--- src/rtl/key_debounce.sv ---
// Debounced push-button front end: per-key synchroniser, stable-time filter,
// sticky press-event register with write-1-to-clear and a maskable level IRQ.
module key_debounce #(
    parameter int unsigned DB_CYCLES  = 250000,
    parameter bit          ACTIVE_LOW = 1'b1
) (
    input  logic        clk,
    input  logic        sys_rstn,
    input  logic [7:0]  key_raw,
    input  logic [1:0]  Addr,
    input  logic        WE,
    input  logic [31:0] Din,
    output logic [31:0] Dout,
    output logic [7:0]  key_state,
    output logic        IRQ
);

    localparam logic [7:0]  RELEASED_LVL = ACTIVE_LOW ? 8'hFF : 8'h00;
    localparam logic [19:0] CNT_LAST     = 20'(DB_CYCLES - 1);

    localparam logic [1:0] ADDR_STATE = 2'd0;
    localparam logic [1:0] ADDR_EVENT = 2'd1;
    localparam logic [1:0] ADDR_IE    = 2'd2;

    logic [7:0]  sync1_q, sync2_q;
    logic [7:0]  sync_n;
    logic [19:0] cnt_q [8];
    logic [19:0] cnt_d [8];
    logic [7:0]  state_q, state_d;
    logic [7:0]  event_q, event_d;
    logic [7:0]  ie_q, ie_d;
    logic        irq_q, irq_d;
    logic [7:0]  clr_mask;
    logic        wr_event, wr_ie;
    logic        unused_din;

    // Upper write-data bits have no destination in this register map.
    assign unused_din = ^Din[31:8];

    // Flops reset to the released pin level so a held key after reset
    // looks like a fresh press and gets filtered again.
    always_ff @(posedge clk or negedge sys_rstn) begin
        if (!sys_rstn) begin
            sync1_q <= RELEASED_LVL;
            sync2_q <= RELEASED_LVL;
        end else begin
            sync1_q <= key_raw;
            sync2_q <= sync1_q;
        end
    end

    assign sync_n = ACTIVE_LOW ? ~sync2_q : sync2_q;

    always_comb begin
        state_d = state_q;
        for (int i = 0; i < 8; i++) begin
            cnt_d[i] = cnt_q[i];
            if (sync_n[i] == state_q[i]) begin
                cnt_d[i] = '0;
            end else if (cnt_q[i] == CNT_LAST) begin
                state_d[i] = sync_n[i];
                cnt_d[i]   = '0;
            end else begin
                cnt_d[i] = cnt_q[i] + 20'd1;
            end
        end
    end

    assign wr_event = WE && (Addr == ADDR_EVENT);
    assign wr_ie    = WE && (Addr == ADDR_IE);
    assign clr_mask = wr_event ? Din[7:0] : 8'h00;

    // A press accepted on the same edge as a clear of that bit wins.
    assign event_d = (event_q & ~clr_mask) | (state_d & ~state_q);
    assign ie_d    = wr_ie ? Din[7:0] : ie_q;
    assign irq_d   = |(event_q & ie_q);

    always_ff @(posedge clk or negedge sys_rstn) begin
        if (!sys_rstn) begin
            for (int i = 0; i < 8; i++) begin
                cnt_q[i] <= '0;
            end
            state_q <= '0;
            event_q <= '0;
            ie_q    <= '0;
            irq_q   <= 1'b0;
        end else begin
            for (int i = 0; i < 8; i++) begin
                cnt_q[i] <= cnt_d[i];
            end
            state_q <= state_d;
            event_q <= event_d;
            ie_q    <= ie_d;
            irq_q   <= irq_d;
        end
    end

    always_comb begin
        Dout = 32'h0;
        case (Addr)
            ADDR_STATE: Dout = {24'h0, state_q};
            ADDR_EVENT: Dout = {24'h0, event_q};
            ADDR_IE:    Dout = {24'h0, ie_q};
            default:    Dout = 32'h0;
        endcase
    end

    assign key_state = state_q;
    assign IRQ       = irq_q;

endmodule

--- config.mk ---
export PLATFORM = ihp-sg13g2
export DESIGN_NAME = key_debounce
export DESIGN_NICKNAME = d
export VERILOG_FILES = /design/src/rtl/key_debounce.sv
export SDC_FILE = /design/constraint.sdc
export NUM_CORES = 1
export LEC_CHECK = 0
export ABC_AREA = 0
export BUFFER_PORTS_ARGS = -buffer_cell sg13g2_buf_2
export CAP_MARGIN = 10
export CORE_MARGIN = 25
export CORE_UTILIZATION = 50
export CTS_BUF_LIST = sg13g2_buf_2 sg13g2_buf_4 sg13g2_buf_8
export DETAILED_ROUTE_END_ITERATION = 8
export PLACE_DENSITY = 0.73
export SLEW_MARGIN = 20
export SYNTH_ARGS = -nofsm -noshare
export SYNTH_HDL_FRONTEND = slang
export SYNTH_SLANG_ARGS = --single-unit
--- constraint.sdc ---
create_clock -name clk -period 1.56 [get_ports clk]
set_input_delay 0 -clock clk [delete_from_list [all_inputs] [get_ports clk]]
set_output_delay 0 -clock clk [all_outputs]
set_load 0.1 [all_outputs]
==> flow_summary.ini, run 1 <==
[run_status]
result_of_the_run = finished, final reports clean

[finish]
area.growth.synth_to_final_pct = 7.32
layout.cells.most_common = sg13g2_dfrbpq_1
finalNetCount = 1210
insertedDiodeCount = 0
layout_cell_share_with_drive_strength_beyond_1_pct = 7.20
final_core_util_pct = 54.6
layout.cells.most_common_list = 201 x sg13g2_dfrbpq_1, 140 x sg13g2_nor2_1, 84 x sg13g2_xnor2_1

[global_routing]
grt_first_pass_wirelength_um = 46000
grt_overflow_total = 0
grtUsageTotal_pct = 6.32
antenna_found_initial = 0
number_of_global_route_vias_before_repair = 7541
grt_start_max_net_pins = 9

[cts]
max-clock-path-buffers = 3
cts_tree = built
worstSkewPairLatency_ns = 0.26
cts_max_level = 2
cts_made_buffers = 31
post_cts.repair.setup_buffers = 0
cts.sink_count = 201
root_buffer = sg13g2_buf_8
cts.clk_slew.worst_paths_ns = 0.03

[power_and_ir_drop]
power_leakage_nw = 1120
power.ir.vdd_worst_mv = 7.46
power-per-cell-area_mw_per_mm2 = 530

[floorplanning]
die-area_mm2 = 0.0584
floorplan.rows = 50
dieWidth_um = 242
design.core.area_mm2 = 0.0361
height_of_the_die_um = 242
io_pins = 86
num_tap_cells = 0
start_util_pct = 50.9

[synthesis]
postSynthRegisterBits = 201
ys_types = 32
synth-warning-count = 1
mapped_avg_cell_area_um2 = 17.1
synthesis.instances = 1074
synth-seq-area-share_pct = 53.6
synthesis.area_mm2 = 0.0184

[timing]
setup-tns-final_ns = 0
clock_skew_ns = 0.00404
fin_ws_ns = 0.255
slew_violations = 0
finalCriticalPeriod_ns = 1.31
fmax_mhz = 766
timing.final.setup_violations = 0
actual_transition_at_the_worst_max_transition_pin_ns = 0.391
worst_slew_margin_rel_pct = 84.4
pins_over_their_fanout_limit = 0
rsz0062_at_grt = false
period_share_pct = 83.7
hold_viol_final = 0

[worst_setup_path]
timing.critical_path.from_type = register
terminus_of_the_critical_flop_to_flop_path = cnt_q[137]
critical_path_required_ns = 1.68
worst_ep_arrival_time_ns = 1.42
timing.rr.start = cnt_q[120]
setup_crit_path_kind = register to register
critPathMaxFanout = 6
r2r_slack_ns = 0.25
r2r.worst_path.cells = 4
cp-end-kind = register

[detailed_routing]
route.detailed.drc = 0
detailroute.via_count = 7329
route.detailed.wl_per_inst_um = 23.8
first_pass_iters = 4
avgViaCountPerCell = 6.28
first_iter_violations = 387
total_length_of_routed_wires_um = 27800
final_antenna_net_count = 0
wl_metal2_um = 16000
dr_wl_metal4_um = 475
wl_metal3_um = 11300

[placement]
place_hpwl_um = 20600
setup_ws_pre_cts_ns = 0.260
gp_routability_congestion = 0.474
placement.io_buffers = 37

[hold_path]
holdCritStartpoint = WE
hold-path-cell-count = 3
hold_path_class = input pin to register
worst_hold_path.endpoint = ie_q[4]

[job]
cap_viol_max_count = 0
worst max path at each step:
stage	endpoint	cells after the start	from	slack [ns]
after global routing	cnt_q[137]	4	cnt_q[120]	0.12
after global placement	cnt_q[135]	4	cnt_q[120]	0.28
after CTS	cnt_q[137]	4	cnt_q[120]	0.22
final	cnt_q[137]	4	cnt_q[120]	0.25
after detailed placement	cnt_q[135]	4	cnt_q[120]	0.26
after floorplan	Dout[1]	3	key_state[1]	0.11
layout make-up:
type,instances,area [um^2]
fill,1926,16400
sequential,201,9850
multi-input combinational,707,7340
timing repair buffer,137,1220
clock buffer,33,778
inverter,63,343
tie,24,174
clock inverter,2,23.6
critical path: stages, from the launching register on:
cell and delay, ns:
sg13g2_dfrbpq_1 0.24, sg13g2_nand4_1 0.18, sg13g2_nor4_2 0.35, sg13g2_mux2_2 0.25
sg13g2_nor4_1 0.14
layer usage:
metal   up-vias  part of all wire, %  track usage (%)
Metal4        5                  1.7            0.171
Metal3       90                   41             9.38
Metal2     3310                   57             16.5
Metal1     3924                    -                -
Metal5        -                0.029                0
cell usage after synthesis, drive strengths merged:
master / number / share of area, %
dfrbpq: 201 / 54
nor2: 140 / 5.5
buf: 102 / 4.6
xnor2: 84 / 6.6
inv: 63 / 1.9
o21ai: 62 / 3.1
nand2: 53 / 2.1
nand4: 46 / 2.7
nand3: 45 / 2.2
nor4: 42 / 2.6
a21oi: 41 / 2.0
xor2: 34 / 2.7
nor3: 30 / 1.5
or3: 24 / 1.7
nor2b: 22 / 1.1
mux2: 19 / 1.9
and4: 14 / 1.1
or4: 12 / 0.96
and2: 9 / 0.44
nand2b: 9 / 0.44
or2: 7 / 0.35
a21o: 4 / 0.28
a22oi: 4 / 0.24
nand3b: 4 / 0.28
and3: 2 / 0.14
tielo: 1 / 0.039
report_power, final:
part / switching (W) / internal [W] / total (W)
sequential: 0.0000698 / 0.00709 / 0.00716
clock: 0.00125 / 0.00157 / 0.00282
combinational: 0.000364 / 0.000125 / 0.000489
total: 0.00168 / 0.00878 / 0.0105
cell families (layout without fill, tap and decap cells):
group	after synthesis	after routing	share of synthesized area, %
compound gates	111	111	5.60
flops	201	201	53.6
other cells	1	24	0.0395
mux	19	19	1.90
simple gates	459	459	23.1
buf+inv	165	235	6.47
xor+xnor	118	118	9.32
what timing repair did:
| action | CTS | global route |
|---|---|---|
| hold buffers | 16 | 0 |
| hold endpoints to repair | 18 | 0 |
| gates resized for setup | 0 | 0 |
per-stage QoR:
step	total power (W)	hold WS [ns]	cell area, um^2	instances
floorplan	0.00753	0.0508	18600	1097
global placement	0.00768	0.111	18700	1116
finish	0.0105	0.0246	19700	1167
CTS	0.0105	0.0153	19700	1167
global route	0.0108	0.0241	19700	1167
detailed placement	0.00769	0.111	18700	1116
sequential cells by signal, indices dropped and copies added, names as in the netlist:
register	cells
key_state	8
cnt_q	160
event_q	8
sync1_q	8
sync2_q	8
IRQ	1
ie_q	8
(Power assumes the default switching activity.)
==> inputs of run 2 (changes only) <==
--- a/config.mk
+++ b/config.mk
@@ -12,7 +12,7 @@
 export CORE_UTILIZATION = 50
 export CTS_BUF_LIST = sg13g2_buf_2 sg13g2_buf_4 sg13g2_buf_8
 export DETAILED_ROUTE_END_ITERATION = 8
-export PLACE_DENSITY = 0.73
+export PLACE_DENSITY = 0.75
 export SLEW_MARGIN = 20
 export SYNTH_ARGS = -nofsm -noshare
 export SYNTH_HDL_FRONTEND = slang
==> constraint.sdc (replaced) <==
create_clock -name clk -period 1.1 [get_ports clk]
set_input_delay 0 -clock clk [delete_from_list [all_inputs] [get_ports clk]]
set_output_delay 0 -clock clk [all_outputs]
set_load 0.1 [all_outputs]
==> flow_summary.ini, run 2 (same netlist as run 1, synthesis figures left out) <==
[timing]
pins_over_their_fanout_limit = 0
finalCriticalPeriod_ns = 1.11
actual_transition_at_the_worst_max_transition_pin_ns = 0.310
rsz0062_at_grt = true
period_share_pct = 101
fin_ws_ns = -0.00832
worst_slew_margin_rel_pct = 87.6
hold_viol_final = 0
slew_violations = 0
timing.final.setup_violations = 4
clock_skew_ns = 0.00849
fmax_mhz = 902

[finish]
layout.cells.most_common_list = 181 x sg13g2_buf_1, 165 x sg13g2_dfrbpq_1, 137 x sg13g2_nor2_1
area.growth.synth_to_final_pct = 19.7
nFillCells = 1799
finalNetCount = 1387
max_flop_register = cnt_q
layout_cell_share_with_drive_strength_beyond_1_pct = 17.3
seq_cell_area_mm2 = 0.00991
largest_register_ffs = 160
multi_input_area_mm2 = 0.00767
final_core_util_pct = 60.9
layout.cells.most_common = sg13g2_buf_1
insertedDiodeCount = 0

[floorplanning]
design.core.area_mm2 = 0.0361
height_of_the_die_um = 242
floorplan.rows = 50
die-area_mm2 = 0.0584
num_tap_cells = 0
start_util_pct = 50.9
dieWidth_um = 242
io_pins = 86

[detailed_routing]
final_antenna_net_count = 0
avgViaCountPerCell = 5.90
first_iter_violations = 355
first_pass_iters = 5
route.detailed.wl_per_inst_um = 22.9
total_length_of_routed_wires_um = 30800
detailroute.via_count = 7931
route.detailed.drc = 0

[job]
cap_viol_max_count = 0

[power_and_ir_drop]
power_leakage_nw = 1010
power.ir.vdd_worst_mv = 9.07
share_of_total_power_consumed_by_net_switching_pct = 16.0
sequential_power_share_pct = 67.5
cell_internal_pwr_w = 0.0126
p_comb_share_pct = 5.9
power-per-cell-area_mw_per_mm2 = 682
p_switching_w = 0.00240
clkPwrFrac_pct = 26.6

[worst_setup_path]
timing.critical_path.from_type = register
cp-end-kind = register
worst_ep_arrival_time_ns = 1.23
setup_crit_path_kind = register to register
critical_path_required_ns = 1.23
critPathMaxFanout = 6

[placement]
placement.io_buffers = 37
place_hpwl_um = 22900
gp_routability_congestion = 0.476
setup_ws_pre_cts_ns = -0.0627

[global_routing]
use_metal4_pct = 0.00745
antenna_found_initial = 0
grt_first_pass_wirelength_um = 48500
global_route_hottest_layer = Metal2
grt_util_metal3_pct = 9.51
grtUsageTotal_pct = 6.73
grt_start_max_net_pins = 9
grt_util_metal2_pct = 18.3
number_of_global_route_vias_before_repair = 8003
grt_overflow_total = 0

[cts]
max-clock-path-buffers = 3
cts.sink_count = 201
cts.clk_slew.worst_paths_ns = 0.03
cts_max_level = 2
root_buffer = sg13g2_buf_8
worstSkewPairLatency_ns = 0.27
cts_made_buffers = 31
cts_tree = built

[run_status]
result_of_the_run = finished with violations
failed_checks = setup timing

[hold_path]
hold_path_class = input pin to register
run 2: worst paths after layout:
| check | start | to | slack [ns] | cells past startpoint |
|---|---|---|---|---|
| setup / recovery | cnt_q[133] | cnt_q[137] | -0.008 | 5 |
| hold / removal | WE | event_q[7] | 0.06 | 4 |
| setup reg to reg | cnt_q[133] | cnt_q[137] | -0.008 | 5 |
| hold reg to reg | sync1_q[2] | sync2_q[2] | 0.19 | 0 |
| max in group asynchronous | sys_rstn | cnt_q[78] | 0.28 | 4 |
| min in group asynchronous | sys_rstn | cnt_q[67] | 0.38 | 2 |
run 2: layer usage:
| layer | routed length (um) | up-vias |
|---|---|---|
| Metal1 | - | 4287 |
| Metal2 | 18300 | 3523 |
| Metal3 | 11700 | 121 |
| Metal4 | 755 | 0 |
| Metal5 | 0 | - |
run 2: worst max-delay path, cell delays in order, from the launching register on:
cell and delay (ns):
sg13g2_dfrbpq_1 0.18, sg13g2_nand4_1 0.17, sg13g2_nor4_2 0.18, sg13g2_buf_2 0.15
sg13g2_mux2_2 0.20, sg13g2_nor4_2 0.09
run 2: area by class of cell:
cell class / instances / share of cell area [%]
inverters: 63 / 1.56
multi-input cells: 707 / 34.8
flip-flops and latches: 201 / 45.0
clock inverters: 2 / 0.107
clock buffers: 33 / 3.54
tie cells: 24 / 0.792
repair buffers: 314 / 14.1
run 2: per-stage QoR:
step / hold WS [ns] / setup TNS [ns] / instances / total power (W) / area (um^2)
6_report: 0.0576 / -0.0252 / 1344 / 0.0150 / 22000
5_1_grt: 0.0446 / -1.18 / 1344 / 0.0154 / 22000
4_1_cts: 0.00491 / -0.0167 / 1303 / 0.0150 / 21200
3_5_place_dp: 0.109 / -0.420 / 1242 / 0.0110 / 20000
3_3_place_gp: 0.110 / 0 / 1242 / 0.0110 / 20000
2_1_floorplan: 0.0508 / -1.50 / 1097 / 0.0107 / 18700
run 2: power groups by stage:
stage          Sequential [W]  Combinational [W]  Clock (W)
4_1_cts                0.0101           0.000867    0.00403
2_1_floorplan          0.0102           0.000458          0
5_1_grt                0.0101           0.000957    0.00430
3_5_place_dp           0.0102           0.000819          0
6_report               0.0101           0.000886    0.00398
3_3_place_gp           0.0102           0.000808          0
run 2: what timing repair did:
item / in CTS / in global routing
resized for setup: 8 / 102
pin swaps: 10 / 70
setup buffers: 9 / 40
hold buffers: 17 / 1
endpoints found under the hold margin: 16 / 1
setup endpoints to repair: 31 / 101
==> inputs of run 3 (changes only) <==
--- a/config.mk
+++ b/config.mk
@@ -7,8 +7,7 @@
 export LEC_CHECK = 0
 export ABC_AREA = 0
 export BUFFER_PORTS_ARGS = -buffer_cell sg13g2_buf_2
-export CAP_MARGIN = 10
-export CORE_MARGIN = 25
+export CAP_MARGIN = 5
 export CORE_UTILIZATION = 50
 export CTS_BUF_LIST = sg13g2_buf_2 sg13g2_buf_4 sg13g2_buf_8
 export DETAILED_ROUTE_END_ITERATION = 8
==> flow_summary.ini, run 3 (same netlist as run 1, synthesis figures left out) <==
[detailed_routing]
final_antenna_net_count = 0
detailroute.via_count = 7905
route.detailed.wl_per_inst_um = 22.7
first_pass_iters = 4
route.detailed.drc = 0
wl_metal2_um = 17600
total_length_of_routed_wires_um = 30300
first_iter_violations = 393
avgViaCountPerCell = 5.94
dr_wl_metal4_um = 890
wl_metal3_um = 11800

[finish]
nFillCells = 1817
insertedDiodeCount = 0
finalNetCount = 1374
layout_cell_share_with_drive_strength_beyond_1_pct = 14.6
layout.cells.most_common_list = 195 x sg13g2_buf_1, 170 x sg13g2_dfrbpq_1, 138 x sg13g2_nor2_1
layout.cells.most_common = sg13g2_buf_1
area.growth.synth_to_final_pct = 17.2
fin_area_mm2 = 0.0215
largest_register_ffs = 160
max_flop_register = cnt_q

[cts]
root_buffer = sg13g2_buf_8
worstSkewPairLatency_ns = 0.27
cts_made_buffers = 31
max-clock-path-buffers = 3
cts.sink_count = 201
cts.clk_slew.worst_paths_ns = 0.03
cts_tree = built
cts_max_level = 2

[global_routing]
grtUsageTotal_pct = 7.57
grt_first_pass_wirelength_um = 48300
grt_start_max_net_pins = 9
antenna_found_initial = 0
number_of_global_route_vias_before_repair = 7889
grt_overflow_total = 0

[timing]
finalCriticalPeriod_ns = 1.11
worst_slew_margin_rel_pct = 86.9
pins_over_their_fanout_limit = 0
rsz0062_at_grt = true
timing.final.setup_violations = 3
period_share_pct = 101
hold_viol_final = 0
fmax_mhz = 904
actual_transition_at_the_worst_max_transition_pin_ns = 0.328
slew_violations = 0
fin_ws_ns = -0.00655
clock_skew_ns = 0.00800

[placement]
placement.io_buffers = 37
setup_ws_pre_cts_ns = -0.0282
place_hpwl_um = 22300
post_dp_cell_area_mm2 = 0.0198
gp_routability_congestion = 0.475

[floorplanning]
floorplan.rows = 50
height_of_the_die_um = 227
dieWidth_um = 227
design.core.area_mm2 = 0.0361
io_pins = 86
start_util_pct = 50.9
die-area_mm2 = 0.0514
num_tap_cells = 0

[worst_setup_path]
critical_path_required_ns = 1.25
worst_ep_arrival_time_ns = 1.25
setup_crit_path_kind = register to register
timing.critical_path.from_type = register
critPathMaxFanout = 8
cp-end-kind = register

[power_and_ir_drop]
cell_internal_pwr_w = 0.0126
power-per-cell-area_mw_per_mm2 = 695
clkPwrFrac_pct = 26.7
sequential_power_share_pct = 67.7
power.ir.vdd_worst_mv = 8.14
p_switching_w = 0.00240
share_of_total_power_consumed_by_net_switching_pct = 16.1
p_comb_share_pct = 5.6
power_leakage_nw = 1030

[run_status]
failed_checks = setup timing
result_of_the_run = finished with violations

[hold_path]
hold_path_class = input pin to register

[job]
cap_viol_max_count = 0
-- run 3: changes by cell type in the layout (fill, tap and decap cells not counted), sizes merged --
cell,previous run,this run
dlygate4sd3,18,16
buf,329,318
-- run 3: cell type report --
cell class,instances,area [um^2],share of cell area (%)
Sequential cell,201,9900,46.0
Multi-Input combinational cell,707,7580,35.2
Timing Repair Buffer,301,2740,12.7
Clock buffer,33,778,3.61
Inverter,63,343,1.59
Tie cell,24,174,0.809
Clock inverter,2,23.6,0.110
-- run 3: worst max-delay path: stages, from the launching register on --
cell and delay, ns:
sg13g2_dfrbpq_1 0.22, sg13g2_nand4_1 0.20, sg13g2_or4_1 0.25, sg13g2_buf_8 0.10, sg13g2_or3_1 0.14, sg13g2_a21oi_2 0.07
-- run 3: what timing repair did --
action	in CTS	in global routing
setup endpoints to repair	23	97
hold buffers	16	0
setup buffers	5	30
gates resized for setup	7	83
endpoints found under the hold margin	17	0
pin swaps	6	57
-- run 3: final timing paths --
| kind | from | end | slack, ns | cells past startpoint |
|---|---|---|---|---|
| min reg2reg | sync1_q[5] | sync2_q[5] | 0.19 | 0 |
| max reg2reg | cnt_q[33] | cnt_q[36] | -0.007 | 5 |
| min | WE | event_q[7] | 0.08 | 4 |
| max in group asynchronous | sys_rstn | cnt_q[49] | 0.61 | 3 |
| max | cnt_q[33] | cnt_q[36] | -0.007 | 5 |
| min in group asynchronous | sys_rstn | cnt_q[30] | 0.14 | 2 |
-- run 3: power by group through the flow --
stage / Sequential (W) / Combinational [W] / Clock [W]
detailed placement: 0.0102 / 0.000771 / 0
global route: 0.0101 / 0.000909 / 0.00433
finish: 0.0101 / 0.000844 / 0.00399
global placement: 0.0102 / 0.000756 / 0
CTS: 0.0101 / 0.000814 / 0.00407
floorplan: 0.0102 / 0.000458 / 0
-- run 3: metal layers --
layer   share of wire [%]  up-vias  track usage (%)
Metal1                  -     4248                -
Metal2                 58     3511             20.2
Metal3                 39      146             10.9
Metal4                2.9        0            0.196
Metal5                  0        -                0
-- run 3: metrics by stage --
step | total power [W] | cells | setup TNS (ns) | hold WS (ns) | util, %
after global placement | 0.0110 | 1245 | 0 | 0.109 | 54.9
after global routing | 0.0154 | 1331 | -0.884 | 0.0838 | 59.7
final | 0.0150 | 1331 | -0.0117 | 0.0800 | 59.7
after floorplan | 0.0107 | 1097 | -1.50 | 0.0508 | -
after detailed placement | 0.0110 | 1245 | -0.156 | 0.108 | 54.9
after CTS | 0.0150 | 1301 | -0.00351 | 0.0648 | 58.0
